## config.mk

```make
export PLATFORM = ihp-sg13g2
export DESIGN_NAME = exu_stage
export DESIGN_NICKNAME = d
export VERILOG_FILES = /design/src/rtl/exu_pkg.sv /design/src/rtl/exu_op_decode.sv /design/src/rtl/exu_stage.sv
export SDC_FILE = /design/constraint.sdc
export NUM_CORES = 1
export LEC_CHECK = 0
export BUFFER_PORTS_ARGS = -buffer_cell sg13g2_buf_2
export CAP_MARGIN = 30
export CORE_MARGIN = 20
export CORE_UTILIZATION = 40
export CTS_CLUSTER_DIAMETER = 50
export DETAILED_ROUTE_END_ITERATION = 6
export PLACE_DENSITY = 0.73
export SLEW_MARGIN = 25
export SYNTH_ARGS = -nofsm -noshare
export SYNTH_HDL_FRONTEND = slang
export SYNTH_SLANG_ARGS = --single-unit
```

## constraint.sdc

```tcl
create_clock -name clk -period 3.4 [get_ports clk]
set_input_delay 0 -clock clk [delete_from_list [all_inputs] [get_ports clk]]
set_output_delay 0 -clock clk [all_outputs]
set_load 0.05 [all_outputs]
```

## src/rtl/exu_pkg.sv

```systemverilog
// rtl/exu_pkg.sv - shared types and constants for the RV32 execute stage
package exu_pkg;

    localparam int XLEN = 32;

    typedef enum logic [3:0] {
        OP_AND  = 4'b0000,
        OP_OR   = 4'b0001,
        OP_ADD  = 4'b0010,
        OP_XOR  = 4'b0011,
        OP_SLL  = 4'b0100,
        OP_SRL  = 4'b0101,
        OP_SUB  = 4'b0110,
        OP_SLT  = 4'b0111,
        OP_SRA  = 4'b1000,
        OP_SLTU = 4'b1001
    } op_e;

    typedef enum logic [1:0] {
        CLS_MEM    = 2'b00,
        CLS_BRANCH = 2'b01,
        CLS_RTYPE  = 2'b10,
        CLS_ITYPE  = 2'b11
    } alu_cls_e;

endpackage

```

## src/rtl/exu_op_decode.sv

```systemverilog
// rtl/exu_op_decode.sv - alu_op/funct73 to ALU operation code decoder
module exu_op_decode
    import exu_pkg::*;
(
    input  logic [1:0] alu_op,
    input  logic [3:0] funct73,
    output logic [3:0] operation
);

    logic [3:0] fsel;

    always_comb begin
        fsel = funct73;
        // I-type carries instr[30] as immediate bits except for the SRLI/SRAI pair
        if (alu_op == CLS_ITYPE && funct73[2:0] != 3'b101) begin
            fsel = {1'b0, funct73[2:0]};
        end

        operation = OP_ADD;
        case (alu_op)
            CLS_MEM:    operation = OP_ADD;
            CLS_BRANCH: operation = OP_SUB;
            default: begin
                case (fsel)
                    4'b0000: operation = OP_ADD;
                    4'b1000: operation = OP_SUB;
                    4'b0001: operation = OP_SLL;
                    4'b0010: operation = OP_SLT;
                    4'b0011: operation = OP_SLTU;
                    4'b0100: operation = OP_XOR;
                    4'b0101: operation = OP_SRL;
                    4'b1101: operation = OP_SRA;
                    4'b0110: operation = OP_OR;
                    4'b0111: operation = OP_AND;
                    default: operation = OP_ADD;
                endcase
            end
        endcase
    end

endmodule

```

## src/rtl/exu_stage.sv

```systemverilog
// rtl/exu_stage.sv - RV32 execute stage: decode, ALU, branch target, EX/MEM regs; shifter gated by EXU_SHIFT_EN
module exu_stage
    import exu_pkg::*;
(
    input  logic            clk,
    input  logic            rst_n,
    input  logic [1:0]      alu_op,
    input  logic [3:0]      funct73,
    input  logic            alu_src,
    input  logic [XLEN-1:0] rs1_data,
    input  logic [XLEN-1:0] rs2_data,
    input  logic [XLEN-1:0] imm,
    input  logic [XLEN-1:0] pc,
    output logic [3:0]      operation,
    output logic [XLEN-1:0] alu_result,
    output logic            zero,
    output logic [XLEN-1:0] branch_target,
    output logic [XLEN-1:0] alu_result_q,
    output logic [XLEN-1:0] store_data_q
);

    logic [XLEN-1:0] a;
    logic [XLEN-1:0] b;

    exu_op_decode u_op_decode (
        .alu_op    (alu_op),
        .funct73   (funct73),
        .operation (operation)
    );

    assign a = rs1_data;
    assign b = alu_src ? imm : rs2_data;

    always_comb begin
        alu_result = '0;
        case (operation)
            OP_AND:  alu_result = a & b;
            OP_OR:   alu_result = a | b;
            OP_ADD:  alu_result = a + b;
            OP_XOR:  alu_result = a ^ b;
            OP_SUB:  alu_result = a - b;
            OP_SLT:  alu_result = {{(XLEN-1){1'b0}}, ($signed(a) < $signed(b))};
            OP_SLTU: alu_result = {{(XLEN-1){1'b0}}, (a < b)};
`ifdef EXU_SHIFT_EN
            OP_SLL:  alu_result = a << b[4:0];
            OP_SRL:  alu_result = a >> b[4:0];
            OP_SRA:  alu_result = $unsigned($signed(a) >>> b[4:0]);
`endif
            default: alu_result = '0;
        endcase
    end

    assign zero          = (alu_result == '0);
    assign branch_target = pc + imm;

    always_ff @(posedge clk or negedge rst_n) begin
        if (!rst_n) begin
            alu_result_q <= '0;
            store_data_q <= '0;
        end else begin
            alu_result_q <= alu_result;
            store_data_q <= rs2_data;
        end
    end

endmodule

```

## ihp-sg13g2_excerpts/config.mk

```make
# Excerpt of ihp-sg13g2/config.mk
# The design's config.mk overrides what is set with ?=.
export DONT_USE_CELLS += \
sg13g2_lgcp_1 \
sg13g2_sighold \
sg13g2_slgcp_1 \
sg13g2_dfrbp_2
export IO_PLACER_V ?= Metal2
export IO_PLACER_H ?= Metal3
export MIN_ROUTING_LAYER    ?= Metal2
export MAX_ROUTING_LAYER    ?= Metal5
```

## ihp-sg13g2_excerpts/tech.lef

```lef
# Excerpt of ihp-sg13g2/lef/sg13g2_tech.lef
LAYER Metal1
  TYPE ROUTING ;
  DIRECTION HORIZONTAL ;
  PITCH 0.42 ;
  WIDTH 0.16 ;
END Metal1
LAYER Metal2
  TYPE ROUTING ;
  DIRECTION VERTICAL ;
  PITCH 0.48 ;
  WIDTH 0.20 ;
END Metal2
LAYER Metal3
  TYPE ROUTING ;
  DIRECTION HORIZONTAL ;
  PITCH 0.42 ;
  WIDTH 0.20 ;
END Metal3
LAYER Metal4
  TYPE ROUTING ;
  DIRECTION VERTICAL ;
  PITCH 0.48 ;
  WIDTH 0.20 ;
END Metal4
LAYER Metal5
  TYPE ROUTING ;
  DIRECTION HORIZONTAL ;
  PITCH 0.42 ;
  WIDTH 0.20 ;
END Metal5
# Excerpt of ihp-sg13g2/lef/sg13g2_stdcell.lef
SITE CoreSite
  CLASS CORE ;
  SIZE 0.48 BY 3.78 ;
END CoreSite
```

## ihp-sg13g2_excerpts/setRC.tcl

```tcl
# Excerpt of ihp-sg13g2/setRC.tcl
# Resistance in kohm and capacitance in pF, per um of wire. Final timing uses extracted values instead.
set_layer_rc -layer Metal2 -resistance 2.53519E-03 -capacitance 1.69121E-04
set_layer_rc -layer Metal3 -resistance 1.54329E-03 -capacitance 1.82832E-04
set_layer_rc -layer Metal4 -resistance 6.31424E-04 -capacitance 1.66454E-04
set_layer_rc -layer Metal5 -resistance 6.84051E-04 -capacitance 8.57431E-05
set_wire_rc -signal -resistance 2.07259E-03 -capacitance 1.73072E-04
set_wire_rc -clock -resistance 2.48603E-03 -capacitance 1.44812E-04
```

## ihp-sg13g2_excerpts/cells.lib

```liberty
/* Parts of the Liberty data used for synthesis and timing (excerpt, values as in the source). It
   holds, for a selection of cell families, the type with the most instances after synthesis of run
   1. Some cells of the worst setup path after synthesis of run 1 are included. Delay tables are
   given for some arcs of that path, cut to the rows and columns near its slews and loads. Where
   several tables fit an arc's edges, the slowest sets its delay; tables that set no delay on this
   path are left out. The other tables are samples, cut to their first index points. Other cells,
   attributes and tables are omitted. */
/* ihp-sg13g2/lib/sg13g2_stdcell_typ_1p20V_25C.lib */
library (sg13g2_stdcell_typ_1p20V_25C) {
  delay_model : table_lookup;
  capacitive_load_unit (1,pf);
  leakage_power_unit : "1pW";
  time_unit : "1ns";
  voltage_unit : "1V";
  nom_temperature : 25;
  nom_voltage : 1.2;
  operating_conditions (sg13g2_stdcell_typ_1p20V_25C) {
    process : 1;
    temperature : 25;
    voltage : 1.2;
  }
  power_lut_template (POWER_7x7ds1) {
    variable_1 : input_transition_time;
    variable_2 : total_output_net_capacitance;
  }
  lu_table_template (TIMING_DELAY_7x7ds1) {
    variable_1 : input_net_transition;
    variable_2 : total_output_net_capacitance;
  }
  cell (sg13g2_a21oi_1) {
    area : 9.072;
    cell_leakage_power : 114.477;
    pin (Y) {
      direction : "output";
      function : "!((A1*A2)+B1)";
      internal_power () {
        related_pin : "B1";
        rise_power (POWER_7x7ds1) {
          index_1 ("0.0186, 0.0966, 0.174");
          index_2 ("0.001, 0.0234, 0.039");
          values ( \
            "0.00220478, 0.00264468, 0.0026041", \
            "0.00214634, 0.00240001, 0.00244723", \
            "0.00229774, 0.00232475, 0.00238325" \
          );
        }
      }
    }
    pin (A1) {
      direction : "input";
      capacitance : 0.00301392;
    }
    pin (A2) {
      direction : "input";
      capacitance : 0.00304949;
    }
    pin (B1) {
      direction : "input";
      capacitance : 0.00287829;
    }
  }
  cell (sg13g2_a221oi_1) {
    area : 14.5152;
    pin (Y) {
      direction : "output";
      function : "!((A1*A2)+(B1*B2)+C1)";
      timing () {
        related_pin : "B2";
        timing_sense : negative_unate;
        timing_type : combinational;
        when : "(A1 * !A2 * B1 * !C1)";
        cell_fall (TIMING_DELAY_7x7ds1) {
          index_1 ("0.0186, 0.0966, 0.174");
          index_2 ("0.001, 0.0234");
          values ( \
            "0.0498867, 0.144557", \
            "0.0800068, 0.18212", \
            "0.100425, 0.214726" \
          );
        }
      }
    }
    pin (A1) {
      direction : "input";
      capacitance : 0.00296655;
    }
    pin (A2) {
      direction : "input";
      capacitance : 0.00300247;
    }
    pin (B1) {
      direction : "input";
      capacitance : 0.00292453;
    }
    pin (B2) {
      direction : "input";
      capacitance : 0.00302059;
    }
    pin (C1) {
      direction : "input";
      capacitance : 0.0028559;
    }
  }
  cell (sg13g2_buf_2) {
    area : 9.072;
    pin (X) {
      direction : "output";
      function : "A";
      timing () {
        related_pin : "A";
        timing_sense : positive_unate;
        timing_type : combinational;
        cell_fall (TIMING_DELAY_7x7ds1) {
          index_1 ("0.0186, 0.0966");
          index_2 ("0.001, 0.0468");
          values ( \
            "0.0610477, 0.122568", \
            "0.0973287, 0.160149" \
          );
        }
      }
    }
    pin (A) {
      direction : "input";
      capacitance : 0.00261926;
    }
  }
  cell (sg13g2_nand2_1) {
    area : 7.2576;
    cell_leakage_power : 81.2456;
    pin (Y) {
      direction : "output";
      function : "!(A*B)";
    }
    pin (A) {
      direction : "input";
      capacitance : 0.00288593;
    }
    pin (B) {
      direction : "input";
      capacitance : 0.00297812;
    }
  }
  cell (sg13g2_nand4_1) {
    area : 10.8864;
    pin (Y) {
      direction : "output";
      function : "!(A*B*C*D)";
      timing () {
        related_pin : "B";
        timing_sense : negative_unate;
        timing_type : combinational;
        cell_rise (TIMING_DELAY_7x7ds1) {
          index_1 ("0.0966, 0.174");
          index_2 ("0.001, 0.0234");
          values ( \
            "0.059887, 0.138172", \
            "0.0758231, 0.173476" \
          );
        }
      }
    }
    pin (A) {
      direction : "input";
      capacitance : 0.00287103;
    }
    pin (B) {
      direction : "input";
      capacitance : 0.00301034;
    }
    pin (C) {
      direction : "input";
      capacitance : 0.00302907;
    }
    pin (D) {
      direction : "input";
      capacitance : 0.00299934;
    }
  }
  cell (sg13g2_nor2_1) {
    area : 7.2576;
    cell_leakage_power : 82.9235;
    pin (Y) {
      direction : "output";
      function : "!(A+B)";
    }
    pin (A) {
      direction : "input";
      capacitance : 0.00304068;
    }
    pin (B) {
      direction : "input";
      capacitance : 0.00291906;
    }
  }
  cell (sg13g2_nor3_1) {
    area : 9.072;
    pin (Y) {
      direction : "output";
      function : "!(A+B+C)";
      timing () {
        related_pin : "A";
        timing_sense : negative_unate;
        timing_type : combinational;
        cell_rise (TIMING_DELAY_7x7ds1) {
          index_1 ("0.0186, 0.0966, 0.174");
          index_2 ("0.001, 0.0234");
          values ( \
            "0.0767666, 0.275602", \
            "0.10234, 0.302984", \
            "0.117871, 0.324683" \
          );
        }
      }
    }
    pin (A) {
      direction : "input";
      capacitance : 0.00301098;
    }
    pin (B) {
      direction : "input";
      capacitance : 0.00302226;
    }
    pin (C) {
      direction : "input";
      capacitance : 0.00289876;
    }
  }
  cell (sg13g2_o21ai_1) {
    area : 9.072;
    cell_leakage_power : 126.64;
    pin (Y) {
      direction : "output";
      function : "!((A1+A2)*B1)";
    }
    pin (A1) {
      direction : "input";
      capacitance : 0.00337155;
    }
    pin (A2) {
      direction : "input";
      capacitance : 0.0033406;
    }
    pin (B1) {
      direction : "input";
      capacitance : 0.00320963;
    }
  }
  cell (sg13g2_or3_1) {
    area : 12.7008;
    pin (X) {
      direction : "output";
      function : "(A+B+C)";
      timing () {
        related_pin : "B";
        timing_sense : positive_unate;
        timing_type : combinational;
        cell_rise (TIMING_DELAY_7x7ds1) {
          index_1 ("0.174, 0.3294");
          index_2 ("0.001, 0.0234");
          values ( \
            "0.126526, 0.195142", \
            "0.163857, 0.234807" \
          );
        }
      }
    }
    pin (A) {
      direction : "input";
      capacitance : 0.00259423;
    }
    pin (B) {
      direction : "input";
      capacitance : 0.00252763;
    }
    pin (C) {
      direction : "input";
      capacitance : 0.00240308;
    }
  }
}
```

# The excerpt's cells in the synthesized netlist of run 1
[synth_cell_usage]
columns = ["lib_cell", "count", "total_area_um2"]
rows = [
  ["a21oi_1", 138, 1251.9],
  ["o21ai_1", 136, 1233.8],
  ["nand2_1", 122, 885.4],
  ["nor2_1", 109, 791.1],
  ["a221oi_1", 51, 740.3],
  ["nor3_1", 38, 344.7],
  ["nand4_1", 20, 217.7],
  ["buf_2", 14, 127.0],
  ["or3_1", 7, 88.9],
  ["types not in the excerpt (23)", 701, 9870.7],
  ["total", 1336, 15551.6],
]

# Slew, load and delay along the worst setup path after synthesis of run 1
# OpenSTA, ideal clock, no wires.
[synth_launch]
kind = "input to output"
port_arrival_ns = 0.0000
[synth_path_arcs]
columns = ["lib_cell", "arc", "edges", "in_slew_ns", "load_pF", "arc_delay_ns"]
rows = [
  ["buf_16", "A to X", "fall to fall", 0.0000, 0.0368, 0.0606],
  ["mux2_1", "S to X", "fall to rise", 0.0222, 0.0039, 0.1260],
  ["buf_4", "A to X", "rise to rise", 0.0343, 0.0266, 0.1002],
  ["a21o_1", "A2 to X", "rise to rise", 0.0440, 0.0062, 0.1118],
  ["a221oi_1", "B2 to Y", "rise to fall", 0.0411, 0.0087, 0.0917],
  ["or4_1", "A to X", "fall to fall", 0.0993, 0.0088, 0.2436],
  ["a22oi_1", "B1 to Y", "fall to rise", 0.0608, 0.0023, 0.0813],
  ["buf_1", "A to X", "rise to rise", 0.0657, 0.0156, 0.1127],
  ["nand4_1", "C to Y", "rise to fall", 0.0734, 0.0116, 0.1833],
  ["nand4_1", "B to Y", "fall to rise", 0.1727, 0.0031, 0.0848],
  ["nand4_1", "C to Y", "rise to fall", 0.0620, 0.0054, 0.1285],
  ["and3_1", "C to X", "fall to fall", 0.1045, 0.0026, 0.1144],
  ["buf_2", "A to X", "fall to fall", 0.0231, 0.0207, 0.0896],
  ["a221oi_1", "A2 to Y", "fall to rise", 0.0443, 0.0115, 0.2227],
  ["or3_1", "B to X", "rise to rise", 0.2118, 0.0097, 0.1624],
  ["a221oi_1", "A2 to Y", "rise to fall", 0.0548, 0.0036, 0.0822],
  ["buf_4", "A to X", "fall to fall", 0.0777, 0.0226, 0.1059],
  ["nor3_1", "A to Y", "fall to rise", 0.0339, 0.0081, 0.1448],
  ["xor2_1", "A to X", "rise to fall", 0.1417, 0.0029, 0.0940],
  ["a221oi_1", "B1 to Y", "fall to rise", 0.0522, 0.0031, 0.1259],
  ["nand3_1", "C to Y", "rise to fall", 0.1117, 0.0536, 0.4099],
  ["nand3b_1", "A_N to Y", "fall to fall", 0.4501, 0.0054, 0.1964],
  ["nor4_2", "D to Y", "fall to rise", 0.0846, 0.0500, 0.3806],
]
[synth_path_end]
arrival_time_ns = 3.4534
t_required_ns = 3.4000
path_slack_ns = -0.0534

==> results of run 1 <==
[per-layer routing]
metal	track usage [%]	wire, µm
Metal2	25.6	23100
Metal3	16.8	21100
Metal4	0.0391	2470
Metal5	0	66
[worst max-delay path: stages]
cell,delay [ns]
dlygate4sd3_1,0.34
buf_2,0.09
mux2_2,0.14
buf_4,0.12
nor2_2,0.04
nor3_1,0.11
o21ai_1,0.09
nand3b_1,0.13
a221oi_1,0.23
buf_1,0.13
o21ai_1,0.12
a21o_1,0.16
a221oi_1,0.22
or4_1,0.14
a221oi_1,0.19
buf_2,0.14
o21ai_1,0.09
nand4_1,0.22
buf_2,0.14
buf_2,0.08
a21oi_2,0.07
a21oi_2,0.04
o21ai_1,0.15
buf_1,0.13
buf_8,0.10
[sequential cells by signal, summed over array words and instances, names as in the netlist]
signal and count:
alu_result_q 32, store_data_q 32
[per-stage QoR]
step                setup slack, ns  std cells  util (%)  TNS (ns)
floorplan                  0.000715       1336         -         0
global placement             0.0767       1617      47.3         0
detailed placement          -0.0717       1617      47.3   -0.0919
CTS                         0.00784       1671      50.8         0
global route                 -0.223       1711      52.3    -0.673
finish                     -0.00670       1711      52.3  -0.00670
[path summary, 6_finish.rpt]
kind	from	to	slack, ns	cells after the start
setup / recovery	rs2_data[12]	alu_result[30]	-0.007	25
hold / removal	rs1_data[1]	alu_result_q[1]$_DFF_PN0_	0.05	3
max in group asynchronous	rst_n	store_data_q[18]$_DFF_PN0_	2.31	5
min in group asynchronous	rst_n	alu_result_q[4]$_DFF_PN0_	0.31	2
[timing repair]
item,CTS,global route
endpoints found under the hold margin,37,2
setup endpoints to repair,2,8
resized for setup,5,52
pin swaps,4,51
setup buffers,4,41
hold buffers,33,2
[report_power, final]
group / total [mW] / internal (mW) / switching, mW
clock: 1.02 / 0.704 / 0.310
sequential: 1.16 / 1.14 / 0.0162
combinational: 1.78 / 0.601 / 1.18
total: 3.95 / 2.44 / 1.50
[layout by cell type (no fill, tap or decap), drive strengths merged]
cell type    instances
a21o                45
a21oi              140
a221oi              51
a22oi               39
and2                41
and3                 9
and4                 2
buf                472
dfrbpq              64
dlygate4sd2          2
dlygate4sd3         33
inv                 69
mux2                22
nand2              123
nand2b              35
nand3               43
nand3b               8
nand4               20
nor2               109
nor2b               31
nor3                38
nor4                20
o21ai              136
or2                 22
or3                  7
or4                 13
xnor2               82
xor2                35
[cells by family (layout without fill, tap and decap cells)]
kind of cell / after synthesis / in the layout / synth area share (%)
DFF: 64 / 64 / 20.2
AOI/OAI and AO/OA: 411 / 411 / 27.3
xor gates and xnor gates: 117 / 117 / 10.9
and+or+nand+nor: 521 / 521 / 29.3
muxes: 22 / 22 / 2.57
buffers and inverters: 201 / 576 / 9.70
[area by class of cell]
cell class,count,area [µm²]
fill,2302,18100
multi-input combinational,1071,11000
sequential,64,3140
timing repair buffer,490,4560
clock buffer,17,749
inverter,69,376
==> flow_metrics.env, run 1 <==
export IMPL_nNetsFinal=1850
export IMPL_yosysTopAreaCellShare_pct=20.2
export IMPL_grt_pass1_vias=9943
export IMPL_avgSynthCellArea_um2=11.6
export IMPL_outcome="finished with violations"
export IMPL_chipWidth_um=237
export IMPL_netlist_top_cells_count="138 x a21oi_1, 136 x o21ai_1, 122 x nand2_1, 109 x nor2_1, 106 x buf_1"
export IMPL_cts_root_buf="buf_8"
export IMPL_post_drt_wl_per_cell_um=27.3
export IMPL_setup_worst_path_end_class="primary output"
export IMPL_gr_total_overflow=0
export IMPL_syn_num_nets=1473
export IMPL_max_slew_worst_pin_slew_ns=0.419
export IMPL_violations="max-fanout violations, negative setup slack"
export IMPL_hp_class="in2reg"
export IMPL_fin_ws_ns=-0.00670
export IMPL_drv_fanout=1
export IMPL_criticalPathCategory="in2out"
export IMPL_cts_tree="done"
export IMPL_syn_inst=1336
export IMPL_path_max_fanout=6
export IMPL_grt_setup_unrepaired="yes"
export IMPL_drv_cap=0
export IMPL_powerDensity_mw_per_mm2=199
export IMPL_hold_violations=0
export IMPL_wl_mm=46.7
export IMPL_dp_hpwl_mm=38.2
export IMPL_cts_sinks=64
export IMPL_core_area_mm2=0.0379
export IMPL_drc=0
export IMPL_hold_ws_ns=0.0484
export IMPL_dieArea_mm2=0.0563
export IMPL_cp_required_ns=3.40
export IMPL_fin_crit_ns=3.41
export IMPL_ys_warnings_count=1
export IMPL_clk_pin_slew_worst_paths_ns=0.03
export IMPL_yosysTopAreaCell="dfrbpq_1"
export IMPL_clk_path_buf_depth=2
export IMPL_finalCritPeriodShare_pct=100
export IMPL_rows=51
export IMPL_syn_to_final_growth_pct=27.7
export IMPL_htree_levels=4
export IMPL_slew_headroom_pct=83.3
export IMPL_drtPass1Iterations=7
export IMPL_synth_seq_cells=64
export IMPL_cp_start_kind="input port"
export IMPL_syn_area_mm2=0.0156
export IMPL_port_buffers=269
export IMPL_synth_cell_types=32
export IMPL_grt_util_all_layers_pct=10.4
export IMPL_fin_area_mm2=0.0199
export IMPL_ios=270
export IMPL_die_height_um=237
export IMPL_synth_most_common_cell="a21oi_1"
export IMPL_synth_flop_cell="dfrbpq_1"
export IMPL_antenna_found_initial=0
export IMPL_diodes=0
export IMPL_critPathArrivalTime_ns=3.41
export IMPL_grt_max_degree=17
export IMPL_start_util_pct=41.0
export IMPL_grt_pass1_wl_mm=68.1
export IMPL_ant_nets=0
export IMPL_max_freq_ghz=0.294
export IMPL_drtIter0Drc=749
export IMPL_cts_buffers=17
export IMPL_total_power_mw=3.95
export IMPL_viasPerCell=6.31
export IMPL_slew_violations=0
export IMPL_ir_worst_vdd_mv=6.76
export IMPL_dpl_cell_area_mm2=0.0179
export IMPL_nWellTaps=0
export IMPL_drive_gt1_share_pct=20.0
export IMPL_ys_seq_area_share_pct=20.2
export IMPL_synth_area_leaders="dfrbpq_1 20%, a21oi_1 8.1%, o21ai_1 7.9%"
export IMPL_finalSetupViolCount=1
export IMPL_power_leakage_nw=1240
export IMPL_via_count=10800
export IMPL_place_gp_congestion=0.596
(Power assumes the default switching activity.)
==> inputs of run 2 (changes only) <==
Settings changed: SYNTH_HIERARCHICAL set to 1.
==> run 2 against run 1 <==
The run ends with max-fanout violations unresolved. Sequential share of layout area grew 0.20 points. Combinational power is essentially flat. Sequential power is essentially flat. Critical path depth stayed put. Global-route usage is 0.46 points higher. Routed wire length increased by 2.6%. Final area down 1.3%. Area after synthesis down 0.63%. Clock power about the same. Total power decreased by 0.19%. Fmax increased by 0.38%. Critical path type unchanged.
==> flow_metrics.env, run 2 <==
export IMPL_finalCritPeriodShare_pct=99.8
export IMPL_critPathArrivalTime_ns=3.39
export IMPL_final_common_cell="buf_2"
export IMPL_antenna_found_initial=0
export IMPL_slew_violations=0
export IMPL_fin_crit_ns=3.39
export IMPL_viasPerCell=6.39
export IMPL_dpl_cell_area_mm2=0.0179
export IMPL_drv_cap=0
export IMPL_fin_ws_ns=0.00633
export IMPL_p_sw_mw=1.51
export IMPL_ant_nets=0
export IMPL_grt_setup_unrepaired="yes"
export IMPL_pwr_share_clk_pct=25.5
export IMPL_synth_cell_types=39
export IMPL_setup_worst_path_end_class="primary output"
export IMPL_syn_to_final_growth_pct=26.8
export IMPL_dp_hpwl_mm=39.4
export IMPL_outcome="finished with violations"
export IMPL_drv_fanout=1
export IMPL_avgSynthCellArea_um2=11.6
export IMPL_fin_area_mm2=0.0196
export IMPL_grt_pass1_vias=10300
export IMPL_core_area_mm2=0.0378
export IMPL_chipWidth_um=237
export IMPL_cp_required_ns=3.40
export IMPL_place_gp_congestion=0.560
export IMPL_yosysTopAreaCell="dfrbpq_1"
export IMPL_cts_sinks=64
export IMPL_violations="max-fanout violations"
export IMPL_ir_worst_vdd_mv=11.1
export IMPL_timing_setup_tns_ns=0
export IMPL_drc=0
export IMPL_dpl_cell_count=1615
export IMPL_synth_area_leaders="dfrbpq_1 20%, o21ai_1 8.7%, xnor2_1 8.1%"
export IMPL_cts_buffers=17
export IMPL_hold_ws_ns=0.0300
export IMPL_start_util_pct=40.8
export IMPL_criticalPathCategory="in2out"
export IMPL_netlist_top_cells_count="149 x o21ai_1, 136 x nor2_1, 117 x nand2_1, 116 x a21oi_1, 90 x buf_1"
export IMPL_hp_class="in2async"
export IMPL_diodes=0
export IMPL_dp_worst_setup_slack_ns=-0.0391
export IMPL_synth_most_common_cell="o21ai_1"
export IMPL_synth_flop_cell="dfrbpq_1"
export IMPL_grt_util_all_layers_pct=10.9
export IMPL_switching_share_pct=38.3
export IMPL_yosysTopAreaCellShare_pct=20.3
export IMPL_final_util_pct=51.8
export IMPL_ios=270
export IMPL_power_leakage_nw=1250
export IMPL_drtIter0Drc=741
export IMPL_wl_mm=48.0
export IMPL_grt_max_degree=17
export IMPL_syn_area_mm2=0.0155
export IMPL_layout_common_cells="277 x buf_2, 154 x buf_1, 149 x o21ai_1"
export IMPL_ys_warnings_count=4
export IMPL_worst_path_max_delay_cell="dlygate4sd3_1"
export IMPL_max_stage_delay_ns=0.37
export IMPL_htree_levels=4
export IMPL_max_slew_worst_pin_slew_ns=0.321
export IMPL_hold_violations=0
export IMPL_cts_tree="done"
export IMPL_post_drt_wl_per_cell_um=28.2
export IMPL_cp_start_kind="input port"
export IMPL_powerDensity_mw_per_mm2=201
export IMPL_stdcell_count=1702
export IMPL_die_height_um=237
export IMPL_total_power_mw=3.94
export IMPL_path_max_fanout=7
export IMPL_syn_num_nets=1466
export IMPL_clk_path_buf_depth=2
export IMPL_port_buffers=269
export IMPL_max_freq_ghz=0.295
export IMPL_clk_pin_slew_worst_paths_ns=0.03
export IMPL_reg_top3="alu_result_q x32, store_data_q x32"
export IMPL_pwr_share_seq_pct=29.2
export IMPL_via_count=10900
export IMPL_finalSetupViolCount=0
export IMPL_drive_gt1_share_pct=19.7
export IMPL_cts_root_buf="buf_8"
export IMPL_drtPass1Iterations=7
export IMPL_nWellTaps=0
export IMPL_syn_inst=1329
export IMPL_slew_headroom_pct=87.2
export IMPL_nNetsFinal=1841
export IMPL_synth_seq_cells=64
export IMPL_dieArea_mm2=0.0560
export IMPL_gr_total_overflow=0
export IMPL_p_int_mw=2.43
export IMPL_combPwrFrac_pct=45.4
export IMPL_grt_pass1_wl_mm=70.3
export IMPL_rows=51
export IMPL_ys_seq_area_share_pct=20.3
[run 2: logic make-up after synthesis]
kind of cell              synth area share, %
DFF                                      20.3
AOI/OAI and AO/OA                        26.2
and+or+nand+nor                          30.9
buffers and inverters                    8.91
muxes                                    3.32
xor gates and xnor gates                 10.4
[run 2: cell type report]
class | instances | area [µm²]
clock buffers | 17 | 749
flip-flops and latches | 64 | 3140
fillers | 2322 | 18200
repair buffers | 472 | 4310
multi-input cells | 1081 | 11000
inverters | 68 | 370
[run 2: critical path: cells and delay by family]
family | cells | cell delay, ns
buf+inv | 8 | 1.14
mux | 1 | 0.19
simple gates | 10 | 1.11
compound gates | 6 | 0.95
[run 2: final timing paths]
| path | start | to | slack, ns | cells past startpoint |
|---|---|---|---|---|
| max in group asynchronous | rst_n | alu_result_q[21]$_DFF_PN0_ | 2.83 | 3 |
| min in group clk | rs1_data[1] | alu_result_q[1]$_DFF_PN0_ | 0.09 | 3 |
| setup / recovery | rs2_data[8] | zero | 0.006 | 25 |
| hold / removal | rst_n | store_data_q[4]$_DFF_PN0_ | 0.03 | 1 |
[run 2: what timing repair did]
item	in CTS	in global routing
setup endpoints to repair	1	10
setup buffers	3	35
hold buffers	32	0
hold endpoints to repair	32	0
pin swaps	5	45
gates resized for setup	2	26
[run 2: power groups by stage]
stage | clock [mW] | combinational, mW | sequential (mW)
3_3_place_gp | 0 | 1.69 | 1.16
2_1_floorplan | 0 | 0.999 | 1.33
3_5_place_dp | 0 | 1.71 | 1.16
4_1_cts | 1.02 | 1.75 | 1.15
6_report | 1.00 | 1.79 | 1.15
5_1_grt | 1.05 | 1.92 | 1.16
[run 2: routing by layer]
| layer | wire, µm | track usage [%] | part of all wire (%) | vias up |
|---|---|---|---|---|
| Metal1 | - | - | - | 5405 |
| Metal2 | 23800 | 26.6 | 50 | 4997 |
| Metal3 | 21200 | 17.4 | 44 | 457 |
| Metal4 | 2860 | 0.408 | 6.0 | 12 |
| Metal5 | 70 | 0 | 0.15 | - |
